## config.mk

```make
export PLATFORM = asap7
export DESIGN_NAME = qspi_flash_responder
export DESIGN_NICKNAME = d
export VERILOG_FILES = /design/src/rtl/qspi_flash_responder.sv
export SDC_FILE = /design/constraint.sdc
export NUM_CORES = 1
export LEC_CHECK = 0
export ABC_AREA = 1
export BUFFER_PORTS_ARGS = -buffer_cell BUFx4_ASAP7_75t_R
export CAP_MARGIN = 25
export CORE_UTILIZATION = 30
export CORNER = WC
export DETAILED_ROUTE_END_ITERATION = 16
export PLACE_DENSITY = 0.58
export SYNTH_ARGS = -nofsm -noshare
export SYNTH_HDL_FRONTEND = slang
export SYNTH_SLANG_ARGS = --single-unit
export TNS_END_PERCENT = 20
```

## constraint.sdc

```tcl
# times in ps, capacitances in fF
create_clock -name clk -period 690 [get_ports clk]
set_input_delay 172.5 -clock clk [delete_from_list [all_inputs] [get_ports clk]]
set_output_delay 172.5 -clock clk [all_outputs]
set_load 2 [all_outputs]
```

## src/rtl/qspi_flash_responder.sv

```systemverilog
// qspi_flash_responder: device end of a quad fast-read (0xEB) link with continuous-read
// mode, fetching bytes from a synchronous byte memory and returning them as nibbles.
module qspi_flash_responder #(
    parameter int ADDR_W       = 24,
    parameter int DUMMY_CYCLES = 4
) (
    input  logic              clk,
    input  logic              rst_n,
    input  logic              qspi_sck,
    input  logic              qspi_cs_n,
    input  logic [3:0]        qspi_io_in,
    output logic [3:0]        qspi_io_out,
    output logic [3:0]        qspi_io_oe,
    output logic [ADDR_W-1:0] mem_addr,
    output logic              mem_rd,
    input  logic [7:0]        mem_data,
    output logic              busy
);
    typedef enum logic [2:0] {IDLE, CMD, ADDR, MODE, DUMMY, DATA, IGNORE} state_t;
    localparam logic [7:0] ADDR_LAST  = 8'(ADDR_W / 4 - 1);
    localparam logic [7:0] DUMMY_LAST = 8'(DUMMY_CYCLES - 1);

    logic              sck_r, sck_rr, cs_n_r;
    logic [3:0]        io_r;
    state_t            state_q, state_d;
    logic [7:0]        cnt_q, cnt_d;
    logic [ADDR_W-1:0] sr_q, sr_d, addr_q, addr_d;
    logic [3:0]        mode_q, mode_d, io_q, io_d;
    logic [7:0]        buf_q, buf_d, nbuf_q, byte_n;
    logic              cont_q, cont_d, rd_q, rd_d, lat_q, oe_q, oe_d;
    logic              hi_q, hi_d, use_n_q, use_n_d;
    logic              rise, fall;

    assign rise        = sck_r & ~sck_rr;
    assign fall        = ~sck_r & sck_rr;
    assign qspi_io_out = io_q;
    assign qspi_io_oe  = {4{oe_q}};
    assign mem_addr    = addr_q;
    assign mem_rd      = rd_q;
    assign busy        = state_q != IDLE;

    always_comb begin
        state_d = state_q;
        cnt_d   = cnt_q;
        sr_d    = sr_q;
        addr_d  = addr_q;
        mode_d  = mode_q;
        io_d    = io_q;
        buf_d   = (lat_q && state_q == DUMMY) ? mem_data : buf_q;
        cont_d  = cont_q;
        rd_d    = 1'b0;
        oe_d    = oe_q;
        hi_d    = hi_q;
        use_n_d = use_n_q;
        // After the first byte, each high nibble comes from the prefetched next byte
        byte_n  = use_n_q ? nbuf_q : buf_q;
        if (cs_n_r) begin
            state_d = IDLE;
            oe_d    = 1'b0;
        end else begin
            case (state_q)
                IDLE: begin
                    state_d = cont_q ? ADDR : CMD;
                    cnt_d   = '0;
                end
                CMD: if (rise) begin
                    sr_d  = {sr_q[ADDR_W-2:0], io_r[0]};
                    cnt_d = cnt_q + 8'd1;
                    if (cnt_q == 8'd7) begin
                        state_d = (sr_d[7:0] == 8'hEB) ? ADDR : IGNORE;
                        cnt_d   = '0;
                    end
                end
                ADDR: if (rise) begin
                    sr_d  = {sr_q[ADDR_W-5:0], io_r};
                    cnt_d = cnt_q + 8'd1;
                    if (cnt_q == ADDR_LAST) begin
                        state_d = MODE;
                        cnt_d   = '0;
                    end
                end
                MODE: if (rise) begin
                    mode_d = io_r;
                    cnt_d  = cnt_q + 8'd1;
                    if (cnt_q == 8'd1) begin
                        cont_d  = mode_q == 4'hA;
                        addr_d  = sr_q;
                        rd_d    = 1'b1;
                        use_n_d = 1'b0;
                        state_d = DUMMY;
                        cnt_d   = '0;
                    end
                end
                DUMMY: if (rise) begin
                    cnt_d = cnt_q + 8'd1;
                    if (cnt_q == DUMMY_LAST) begin
                        state_d = DATA;
                        hi_d    = 1'b1;
                        cnt_d   = '0;
                    end
                end
                DATA: if (fall) begin
                    oe_d = 1'b1;
                    hi_d = ~hi_q;
                    if (hi_q) begin
                        io_d   = byte_n[7:4];
                        buf_d  = byte_n;
                        addr_d = addr_q + ADDR_W'(1);
                        rd_d   = 1'b1;
                    end else begin
                        io_d    = buf_q[3:0];
                        use_n_d = 1'b1;
                    end
                end
                default: ;
            endcase
        end
    end

    always_ff @(posedge clk or negedge rst_n) begin
        if (!rst_n) begin
            sck_r   <= 1'b0;
            sck_rr  <= 1'b0;
            cs_n_r  <= 1'b1;
            io_r    <= '0;
            state_q <= IDLE;
            cnt_q   <= '0;
            sr_q    <= '0;
            addr_q  <= '0;
            mode_q  <= '0;
            io_q    <= '0;
            buf_q   <= '0;
            nbuf_q  <= '0;
            cont_q  <= 1'b0;
            rd_q    <= 1'b0;
            lat_q   <= 1'b0;
            oe_q    <= 1'b0;
            hi_q    <= 1'b0;
            use_n_q <= 1'b0;
        end else begin
            sck_r   <= qspi_sck;
            sck_rr  <= sck_r;
            cs_n_r  <= qspi_cs_n;
            io_r    <= qspi_io_in;
            state_q <= state_d;
            cnt_q   <= cnt_d;
            sr_q    <= sr_d;
            addr_q  <= addr_d;
            mode_q  <= mode_d;
            io_q    <= io_d;
            buf_q   <= buf_d;
            cont_q  <= cont_d;
            rd_q    <= rd_d;
            lat_q   <= rd_q;
            oe_q    <= oe_d;
            hi_q    <= hi_d;
            use_n_q <= use_n_d;
            if (lat_q && state_q != DUMMY) nbuf_q <= mem_data;
        end
    end
endmodule

```

==> flow_results.org, run 1 <==
** Run status
- Status :: complete, no violations

** Setup path
- Data arrives at the worst endpoint at between 600 and 700 ps.
- Data required time at the worst endpoint :: 762 ps
- The critical path is of the flop to flop type.
- STA classifies the critical path startpoint as a flop.
- Reg2Reg Setup Slack :: 122 ps
- The worst setup path is captured at a flop.
- Crit path max fanout :: 15

** Logic synthesis
- In the synthesized netlist the dominant register cell turns out to be DFFASRHQNx1_ASAP7_75t_R.
- The synthesized netlist contains 31 unique library cells.
- Portion of the post-synthesis area used by sequential elements :: 0.412
- In this run the mean area of a mapped cell was 0.135 sq um.
- Of the post-synthesis cell area, the dominant cell type holds 0.412.
- Number of warning messages in the yosys log :: 1
- Summed instance area of the synthesized netlist :: between 80 and 90 sq um
- Register bit count reported by yosys :: 96
- The commonest cells after synthesis are DFFASRHQNx1_ASAP7_75t_R, NOR2x1_ASAP7_75t_R, INVx1_ASAP7_75t_R.
- Main area contributors after synthesis :: DFFASRHQNx1_ASAP7_75t_R, NOR2x1_ASAP7_75t_R, NAND2x1_ASAP7_75t_R, AO21x1_ASAP7_75t_R, AOI21x1_ASAP7_75t_R
- Gate count of the mapped netlist :: 653
- The synthesized design spends more area on one cell type than any other, namely DFFASRHQNx1_ASAP7_75t_R.
- Async SR Flop Fraction :: 1.00

** Floorplanning
- The floorplan has 63 rows.
- The floorplan step set the die height to ~19 um.
- Die extent in x :: 19.2 um
- Pin placement for this block handled 50 I/O pins.
- The region available for standard cell placement spans 291 sq um.
- Die area :: approximately 370 sq um
- Initial cell density of the core :: 0.303

** Final layout
- Sequential cell area :: 36.4 sq um
- Layout Utilization :: 0.350
- Number of inserted diodes :: 0
- The net count of the finished layout is a little over 800.
- Relative to the synthesized area, the layout overhead comes to 15.4%.
- Count of fill cells added during filler insertion :: roughly 1400
- Fraction of final layout cells sized beyond drive strength 1 :: 0.176
- After routing the design area is about 100 sq um.
- The multi-input combinational cells in the finished layout cover a total of 45.0 sq um.

** Pwr
- Power density over the cells :: 4830 nW/um^2
- VDD sags by at most around 1400 uV.
- The analysis attributes to cell leakage a power of about 1000 nW.

** STA
- At the pin with the least slew margin, the transition time is 238 ps.
- Summed over all failing endpoints, the final setup total negative slack is 0 ps.
- The worst pin sits at a relative slew slack of 0.255.
- Dividing the final minimum period by the clock period gives 0.824.
- Slew Viols, Final :: 0
- Final Hold Vio Count :: 0
- Setup repair after global routing left no endpoint under its margin.
- Setup-violating endpoint count in the final report :: 0
- The worst path in the final design needs a cycle of 568 ps, including I/O delays and setup.
- Fmax :: approximately 1800 MHz
- Fin Clk Skew :: 10.0 ps

** Routing
- Summed over all nets, wire length on M3 after detailed routing comes to 846 um.
- Routed Wire Length :: between 1.5 and 2 mm
- Number of DRC markers in iteration 0 :: 168
- The first detailed-routing pass took 3 iterations.
- Across all layers, the routed design uses 5829 vias.
- For this block, wires on M2 add up to 711 um.
- Routed wire length per instance :: 1.83 um
- Detailed routing placed a total of 88 um of wire on M4.
- Via/cell ratio :: approximately 6.3
- In the routed design, unresolved DRC markers number 0.
- Once detail routing completed, the nets flagged for antenna violations numbered 0.

** Clock tree
- In this run the clock root is driven by a BUFx4_ASAP7_75t_R.
- Once the clock tree was built, the setup fixing pass inserted 0 buffers.
- Clock tree from TritonCTS :: built
- Maximum level of the CTS H-tree :: 3
- Source-to-sink clock delay at the later pin of the worst-skew pair :: 103 ps
- No sink is reached through more buffers than the 2 on the longest clock path.
- CTS saw 96 sinks.
- Buffers inserted to repair hold after CTS numbered 0.
- Clock-pin slew was measured on the worst setup and hold paths at 48 ps.
- In this run, post-CTS repair resized a total of 0 instances.
- The number of clock buffers added by TritonCTS is 9.

** Place
- Input and output buffers added on the ports amount to 49.
- Once placement finished, the instance area stood at 99.7 sq um.
- Dpl hpwl :: around 1.3 mm
- The congestion estimate from routability-driven global placement came to 0.539.

** Global routing
- For this run, the total global-route usage over all layers was measured as 0.0581.
- Pin count of the biggest net entering global routing :: 49
- The via count of the first global-routing pass is 5442.
- Global routing finished with a remaining overflow of 0.
- Global-route wire length before repair :: roughly 2.7 mm

** Job
- The tool flagged a number of max-cap violations equal to 0.

** Hold path
- Path category of the worst min-delay check :: primary input to flop
-- layout by cell type, fill, tap and decap left out, types with 2 or more instances in the layout --
cell type / instances
AND2x2_ASAP7_75t_R: 25
AND3x1_ASAP7_75t_R: 9
AO21x1_ASAP7_75t_R: 61
AO22x1_ASAP7_75t_R: 4
AOI211x1_ASAP7_75t_R: 24
AOI21x1_ASAP7_75t_R: 37
BUFx2_ASAP7_75t_R: 3
BUFx3_ASAP7_75t_R: 3
BUFx4_ASAP7_75t_R: 58
BUFx6f_ASAP7_75t_R: 3
CKINVDCx6p67_ASAP7_75t_R: 2
DFFASRHQNx1_ASAP7_75t_R: 96
INVx1_ASAP7_75t_R: 95
INVx2_ASAP7_75t_R: 5
INVx6_ASAP7_75t_R: 3
NAND2x1_ASAP7_75t_R: 65
NAND2x2_ASAP7_75t_R: 3
NAND3x1_ASAP7_75t_R: 10
NOR2x1_ASAP7_75t_R: 96
NOR2x2_ASAP7_75t_R: 2
NOR3x1_ASAP7_75t_R: 9
OA21x2_ASAP7_75t_R: 19
OAI21x1_ASAP7_75t_R: 31
OAI22x1_ASAP7_75t_R: 7
OR3x1_ASAP7_75t_R: 9
OR4x1_ASAP7_75t_R: 3
TIEHIx1_ASAP7_75t_R: 96
XOR2x2_ASAP7_75t_R: 9
-- critical path: stages (launching register included) --
cell and delay (ps):
DFFASRHQNx1_ASAP7_75t_R 115, INVx1_ASAP7_75t_R 43, AND3x2_ASAP7_75t_R 60, INVx2_ASAP7_75t_R 28, NOR2x2_ASAP7_75t_R 39, NAND2x2_ASAP7_75t_R 42, NAND2x2_ASAP7_75t_R 76, BUFx3_ASAP7_75t_R 76
OAI21x1_ASAP7_75t_R 29, OAI21x1_ASAP7_75t_R 24
-- cells by family (layout without fill, tap and decap cells) --
group                      count (synthesis)  in the layout  synth area share
and+or+nand+nor                          233            233             0.251
AOI/OAI and AO/OA                        185            185             0.241
xor gates and xnor gates                   9              9            0.0164
adders and majority gates                  1              1           0.00149
DFF                                       96             96             0.412
other                                      1             96          0.000496
buffers and inverters                    128            175            0.0778
-- report_power, final --
| part | total (W) | leakage [nW] | internal [W] | switching (W) |
|---|---|---|---|---|
| clock | 0.0000759 | 28.4 | 0.0000247 | 0.0000512 |
| sequential | 0.000184 | 192 | 0.000150 | 0.0000340 |
| combinational | 0.000232 | 818 | 0.000100 | 0.000130 |
-- final cells by class --
class | instances | area share
multi-input combinational | 428 | 0.441
sequential | 96 | 0.357
timing repair buffer | 59 | 0.0593
inverter | 100 | 0.0437
tie | 96 | 0.0412
tap | 126 | 0.0361
clock inverter | 7 | 0.0119
clock buffer | 9 | 0.00902
-- layer usage --
layer | up-vias | share of wire | global-route usage
M7 | - | 0 | 0
M4 | 42 | 0.052 | 0.00986
M6 | 0 | 0 | 0
M3 | 216 | 0.50 | 0.119
M1 | 2281 | - | -
M5 | 0 | 0.025 | 0.0170
M2 | 3290 | 0.42 | 0.137
-- flip-flops by register name, indices dropped and copies added (netlist names) --
signal       cells
cs_n_r           1
mode_q           4
buf_q            8
mem_addr        24
sck_r            1
state_q          3
mem_rd           1
lat_q            1
oe_q             1
cnt_q            8
sck_rr           1
hi_q             1
io_r             4
sr_q            24
cont_q           1
use_n_q          1
nbuf_q           8
qspi_io_out      4
-- through the flow --
step,hold WS [ps],instances,power (W),setup slack [ps]
global placement,82.0,905,0.000421,136
CTS,73.5,921,0.000496,124
detailed placement,82.9,905,0.000421,131
floorplan,78.5,748,0.000373,224
global route,67.6,921,0.000515,97.5
finish,75.4,921,0.000492,122
-- worst paths after layout --
path | startpoint | endpoint | cells after the start
max reg2reg | state_q[0]$_DFFE_PN0P_ | mem_addr[23]$_DFFE_PN0P_ | 9
min | qspi_io_in[1] | io_r[1]$_DFF_PN0_ | 1
max | state_q[0]$_DFFE_PN0P_ | mem_addr[23]$_DFFE_PN0P_ | 9
min in group asynchronous | rst_n | mem_addr[21]$_DFFE_PN0P_ | 1
min reg2reg | mem_addr[18]$_DFFE_PN0P_ | mem_addr[18]$_DFFE_PN0P_ | 1
max in group asynchronous | rst_n | sr_q[5]$_DFFE_PN0P_ | 2
No activity file was read; power rests on OpenSTA's default activity.
==> run 2, diff against run 1 <==
- clock period: 690 -> 530 ps (I/O delays scaled with it)
==> flow_results.org, run 2 (synthesis results as in run 1) <==
** Place
- Summing all placed instances gives a cell area of 101 sq um.
- Placer Congestion :: 0.546
- Instance count after placement with tap cells included :: 920
- After legalization and detailed placement, the total HPWL measured between 1 and 1.5 mm.
- Port Buffer Count :: 49

** Routing
- Via/cell ratio :: between 6 and 7
- The first detailed-routing pass took 3 iterations.
- Routed wire length per instance :: 1.82 um
- In the routed design, unresolved DRC markers number 0.
- The first routing iteration left 125 violations.
- The detail route stage leaves a number of antenna-violating nets equal to 0.
- Wires add up to 1.71 mm.
- For this block, the via count after detailed routing is 5861.

** Setup path
- Data arrives at the worst endpoint at 585 ps.
- Path type of the worst setup path :: flop to flop
- Crit-path max cell delay :: 120 ps
- Crit path max fanout :: 21
- Critical-path top delay cell :: DFFASRHQNx1_ASAP7_75t_R
- Critical Path, Cell by Cell :: INVx2 > NOR2x1 > NAND2x1 > NOR2x2 > NAND2x2 > NAND2x2 > BUFx5 > NAND2x1 > OA21x2
- Startpoint Class :: flop
- Category of the worst setup path capture point :: flop
- Data required time at the worst endpoint :: 605 ps

** STA
- Fin Clk Skew :: 10.3 ps
- Final Hold Vio Count :: 0
- Setup-violating endpoint count in the final report :: 0
- The smallest clock period supported by the final layout is computed as 511 ps.
- In the final timing run, aggregate negative setup slack is 0 ps.
- The final count of pins violating max slew is 0.
- Setup repair after global routing left no endpoint under its margin.
- Slew at the pin closest to its max-slew limit :: 225 ps
- Fin crit share :: 0.964
- The worst pin sits at a relative slew slack of 0.297.
- Timing would allow up to 1960 MHz.

** Floorplanning
- Die extent in x :: between 15 and 20 um
- Row count :: 63
- The floorplan step defined a die boundary enclosing 367 sq um.
- For this design the top-level I/O count stands at 50.
- In this run the vertical extent of the chip is 19.2 um.
- The initial utilization of the core area, before any placement, comes to 0.303.
- The total area inside the core boundary comes to between 200 and 300 sq um.

** Pwr
- The share of total power dissipated in combinational logic is 0.474.
- Power spread over the standard cell area amounts to 6260 nW/um^2.
- The share of total power dissipated in the clock network is 0.157.
- For this design the total switching power over the nets is 0.000283 W.
- Overall power of the completed layout :: ~0.00064 W
- LEAKAGE :: ~1100 nW
- Proportion of total power due to net switching :: 0.439
- Across the VDD grid, the largest voltage drop is 1460 uV.
- The internal power of the cells totals 0.000361 W.
- Power share of the sequential group :: 0.369

** Job
- Number of violations of the max-capacitance limit :: 0

** Clock tree
- # Post-CTS Setup Buffers :: 0
- Clock tree from TritonCTS :: built
- Clock tree synthesis inserted a total of 9 buffers.
- Source-to-sink clock delay at the later pin of the worst-skew pair :: 103 ps
- Maximum level of the CTS H-tree :: 3
- The tree is rooted in a BUFx4_ASAP7_75t_R.
- Number of clock sinks seen by CTS :: 96
- In this run the deepest clock path goes through 2 buffers.
- Clock-pin slew was measured on the worst setup and hold paths at 50 ps.

** Run status
- The run finished with clean final reports.

** Global routing
- Vias in the first global route :: roughly 5600
- The first global-routing pass estimated 2.79 mm of wire.
- For this run the aggregate overflow at the end of global routing stands at 0.
- Entering global routing, the biggest net connects 48 pins.
- For this run, the total global-route usage over all layers was measured as 0.0592.

** Final layout
- The count of cells in the finished layout, fillers not included, comes to between 900 and 1000.
- Synth-to-Final Area Change :: 16.7%
- Count of fill cells added during filler insertion :: 1513
- Number of inserted diodes :: 0
- In the final layout, the share of cells above drive strength 1 is 0.193.
- The library cells used most frequently in the layout, excluding fill and tap cells, are NOR2x1_ASAP7_75t_R, DFFASRHQNx1_ASAP7_75t_R, TIEHIx1_ASAP7_75t_R, INVx1_ASAP7_75t_R, NAND2x1_ASAP7_75t_R.
- Layout net count :: 821
- The finished cells cover 103 sq um.

** Hold path
- Path category of the worst min-delay check :: primary input to flop
[run 2: cell types whose count changed in the layout (fill, tap and decap cells not counted), sizes merged]
cell and delta:
BUF +15
[run 2: critical path: cells and delay by family, from the launching register on]
family	cells	cell delay (ps)
buffers and inverters	2	85
AOI/OAI and AO/OA	1	35
DFF	1	120
and+or+nand+nor	6	232
[run 2: path summary, 6_finish.rpt]
kind,start,endpoint,slack [ps],cells past startpoint
min in group asynchronous,rst_n,mem_addr[22]$_DFFE_PN0P_,52,1
setup / recovery,sck_rr$_DFF_PN0_,mem_addr[5]$_DFFE_PN0P_,19,9
hold / removal,qspi_sck,sck_r$_DFF_PN0_,34,1
setup reg to reg,sck_rr$_DFF_PN0_,mem_addr[5]$_DFFE_PN0P_,19,9
hold reg to reg,mem_rd$_DFF_PN0_,lat_q$_DFF_PN0_,81,1
max in group asynchronous,rst_n,cnt_q[5]$_DFFE_PN0P_,333,2
[run 2: power groups by stage]
stage                     registers, W  clock network [W]  logic (W)
after floorplan               0.000237                  0   0.000249
after global placement        0.000243                  0   0.000307
after detailed placement      0.000243                  0   0.000307
after CTS                     0.000238           0.000104   0.000309
after global routing          0.000242           0.000109   0.000326
final                         0.000238           0.000101   0.000306
[run 2: repair_timing]
action                                  4_1_cts  5_1_grt
hold buffers                                  0        0
resized for setup                             0        1
endpoints found under the setup margin        0        8
[run 2: layer usage]
metal  wire length [um]  global-route usage  vias to the layer above
M5                   51              0.0183                        0
M4                   94              0.0137                       51
M2                  720               0.139                     3290
M3                  840               0.118                      209
M6                    0                   0                        0
M7                    0                   0                        -
M1                    -                   -                     2311
[run 2: area by class of cell]
cell class / instances / area (sq um) / area share
clock buffer: 9 / 0.919 / 0.00892
clock inverter: 7 / 1.28 / 0.0125
inverter: 100 / 4.45 / 0.0432
multi-input combinational: 428 / 45.0 / 0.437
sequential: 96 / 36.4 / 0.353
tap: 126 / 3.67 / 0.0357
tie: 96 / 4.20 / 0.0408
timing repair buffer: 74 / 7.09 / 0.0688
[run 2: per-stage QoR]
step                      hold slack, ps  worst slack (ps)   util
after floorplan                     78.5              63.6      -
after global placement              81.6              31.4  0.346
after detailed placement            83.0              21.0  0.346
after CTS                           30.6              13.3  0.354
after global routing                25.4              3.62  0.354
final                               34.0              19.3  0.354
==> run 3, diff against run 2 <==
- PLACE_DENSITY: 0.58 -> 0.59
- clock period: 530 -> 410 ps (I/O delays scaled with it)
==> flow_results.org, run 3 (synthesis results as in run 1) <==
** Place
- Instance count after placement with tap cells included :: between 900 and 1000
- The congestion estimate from routability-driven global placement came to about 0.56.
- Worst setup slack after placement :: -20.4 ps
- Dpl hpwl :: 1.37 mm
- In this run the tool buffered the top-level ports with approximately 50 buffer cells.
- Placed cell areas :: between 100 and 150 sq um

** Pwr
- The share of total power dissipated in sequential elements is 0.331.
- Clk pwr share :: 0.141
- The worst-case IR drop observed on VDD is 2590 uV.
- Of the total power, the share spent switching nets is 0.430.
- Overall power consumption after layout is estimated at 0.000913 W.
- LEAKAGE :: 1360 nW
- Dividing total power by cell area gives a power density of 8030 nW/um^2.
- For this design the total switching power over the nets is a little under 0.0004 W.
- Of the total power, combinational logic draws 0.528.
- The internal portion of the total power is roughly 0.00052 W.

** Final layout
- The library cells used most frequently in the layout, excluding fill and tap cells, are DFFASRHQNx1_ASAP7_75t_R, TIEHIx1_ASAP7_75t_R, NOR2x1_ASAP7_75t_R, BUFx2_ASAP7_75t_R, INVx1_ASAP7_75t_R.
- Of the cells placed in the final design, the portion with a size suffix greater than 1 is 0.331.
- Sequential cell area :: 36.4 sq um
- Multi-input combinational cell area :: 46.0 sq um
- The area growth from synthesis to layout is 28.9%.
- The repair_antennas step left the layout with diodes totalling 0.
- Layout Utilization :: 0.391
- Count of fill cells added during filler insertion :: between 1000 and 1500
- Once layout is done, the placed cells without fillers occupy 114 sq um.
- The count of cells in the finished layout, fillers not included, comes to 1030.
- For this run, the post-layout net count is 915.

** Routing
- After detailed routing, the number of remaining DRC violations is 0.
- Summing over every cut layer, the via total after detailed routing is about 6300.
- Routed Wire Length :: 1.81 mm
- Remaining antenna violation count :: 0
- After the first detailed-routing iteration, the DRC count stood at around 140.
- The first TritonRoute pass finished after 3 iterations.
- In the routed layout, each cell is associated on average with a via count of 6.16.
- Routed wire length per instance :: 1.75 um

** Clock tree
- Number of clock sinks seen by CTS :: 96
- Clock tree from TritonCTS :: built
- Number of buffers created by CTS :: 9
- The H-tree generated during clock tree synthesis spans 3 levels.
- CTS root buffer :: BUFx4_ASAP7_75t_R
- The clock reaches the later pin of the worst-skew pair after between 100 and 150 ps.
- In this run the deepest clock path goes through 2 buffers.
- Clock transition at the register clock pins on the worst setup and hold paths after CTS :: 51 ps

** Setup path
- Reg2Reg Setup Slack :: -25 ps
- Crit path max fanout :: 2
- The critical path is of the flop to output port type.
- The worst setup path is launched from a flop.
- Critical Path Most Common Cell :: BUFx6f_ASAP7_75t_R
- Crit-path max cell delay :: 101 ps
- STA puts the critical path data arrival time at 336 ps.
- For this design, the slowest cell found on the critical path is DFFASRHQNx1_ASAP7_75t_R.
- Data required time at the worst endpoint :: 308 ps
- The critical path contains buffers and inverters numbering 3 combined.
- Worst R2R End :: mem_addr[23]$_DFFE_PN0P_
- The worst register-to-register path begins at state_q[1]$_DFFE_PN0P_.
- R2R cell count :: 9
- Category of the worst setup path capture point :: output port
- Traced cell by cell, the critical path runs through BUFx3 > AND2x4 > BUFx6f > NAND2x2 > BUFx6f.
- Grouping stages by cell kind, the critical path spends the most delay in flip-flops.

** Run status
- Status :: complete, but fails checks
- The final reports fail on negative setup slack.

** Global routing
- Total gr overflow :: 0
- Entering global routing, the biggest net connects 43 pins.
- Across every metal layer, demand over resource in global routing totals 0.0615.
- Vias in the first global route :: 5916
- The first global-routing pass estimated 2.90 mm of wire.

** STA
- Of the available clock period, the critical path in the final layout requires 1.07.
- Setup violations remaining at the end of the flow were counted as 41.
- Counting I/O delays and the setup requirement, the final critical path takes around 440 ps.
- On the final layout, the worst clock skew is 8.76 ps.
- Timing would allow up to 2280 MHz.
- Slew Viols, Final :: 0
- Measured against its own limit, the worst slew margin works out to 0.473.
- Setup repair after global routing could not meet its margin everywhere.
- After layout, the worst setup slack is -28.8 ps.
- Slew at the pin closest to its max-slew limit :: 169 ps
- Final Hold Vio Count :: 0

** Floorplanning
- From left edge to right edge, the die measures 19.2 um.
- Die span in y :: 19.2 um
- The region available for standard cell placement spans 291 sq um.
- The die covers 367 sq um.
- During I/O placement, the number of pins put on the boundary was 50.
- Row count :: 63
- For this configuration, the core starts out at a cell density of 0.303.

** Hold path
- The worst hold path belongs to the class primary input to async pin.

** Job
- Number of violations of the max-capacitance limit :: 0
run 3: changes by cell type in the layout (fill, tap and decap cells not counted), sizes merged:
cell | previous run | this run
CKINVDC | 2 | 1
BUF | 83 | 177
INV | 105 | 106
run 3: power by group through the flow:
stage                     Clock (W)  Sequential, W  Combinational [W]
final                      0.000129       0.000302           0.000482
after global routing       0.000139       0.000307           0.000509
after CTS                  0.000132       0.000302           0.000473
after detailed placement          0       0.000309           0.000433
after global placement            0       0.000308           0.000431
after floorplan                   0       0.000307           0.000322
run 3: stage by stage:
stage / hold slack (ps) / TNS (ps)
floorplan: 59.7 / -1887
global placement: 81.0 / -387
detailed placement: 79.9 / -596
CTS: 2.25 / -220
global route: 11.2 / -1435
finish: 13.9 / -364
run 3: final cells by class:
type                       count  share of cell area
sequential                    96               0.320
tap                          126              0.0323
multi-input combinational    428               0.405
inverter                     100              0.0441
clock buffer                   9             0.00807
timing repair buffer         168               0.145
tie                           96              0.0369
clock inverter                 7             0.00884
run 3: worst max-delay path by stage:
stage / start / endpoint / slack, ps / depth (start not counted)
after detailed placement: state_q[1]$_DFFE_PN0P_ / sr_q[2]$_DFFE_PN0P_ / -20 / 8
final: state_q[0]$_DFFE_PN0P_ / busy / -29 / 5
after global placement: state_q[0]$_DFFE_PN0P_ / cnt_q[2]$_DFFE_PN0P_ / -15 / 9
after global routing: state_q[0]$_DFFE_PN0P_ / busy / -50 / 5
after CTS: state_q[0]$_DFFE_PN0P_ / busy / -37 / 5
after floorplan: cnt_q[6]$_DFFE_PN0P_ / mem_addr[19]$_DFFE_PN0P_ / -46 / 10
run 3: timing repair:
| item | in CTS | in global routing |
|---|---|---|
| setup buffers | 11 | 6 |
| pin swaps | 10 | 15 |
| endpoints found under the hold margin | 0 | 6 |
| cloned | 3 | 2 |
| setup endpoints to repair | 77 | 93 |
| resized for setup | 71 | 54 |
| hold buffers | 0 | 6 |
run 3: routing by layer:
| layer | GRT usage | wire, um | vias to the layer above |
|---|---|---|---|
| M7 | 0 | 0 | - |
| M4 | 0.0117 | 82 | 48 |
| M5 | 0.0183 | 48 | 0 |
| M2 | 0.146 | 782 | 3587 |
| M3 | 0.124 | 893 | 208 |
| M1 | - | - | 2499 |
| M6 | 0 | 0 | 0 |
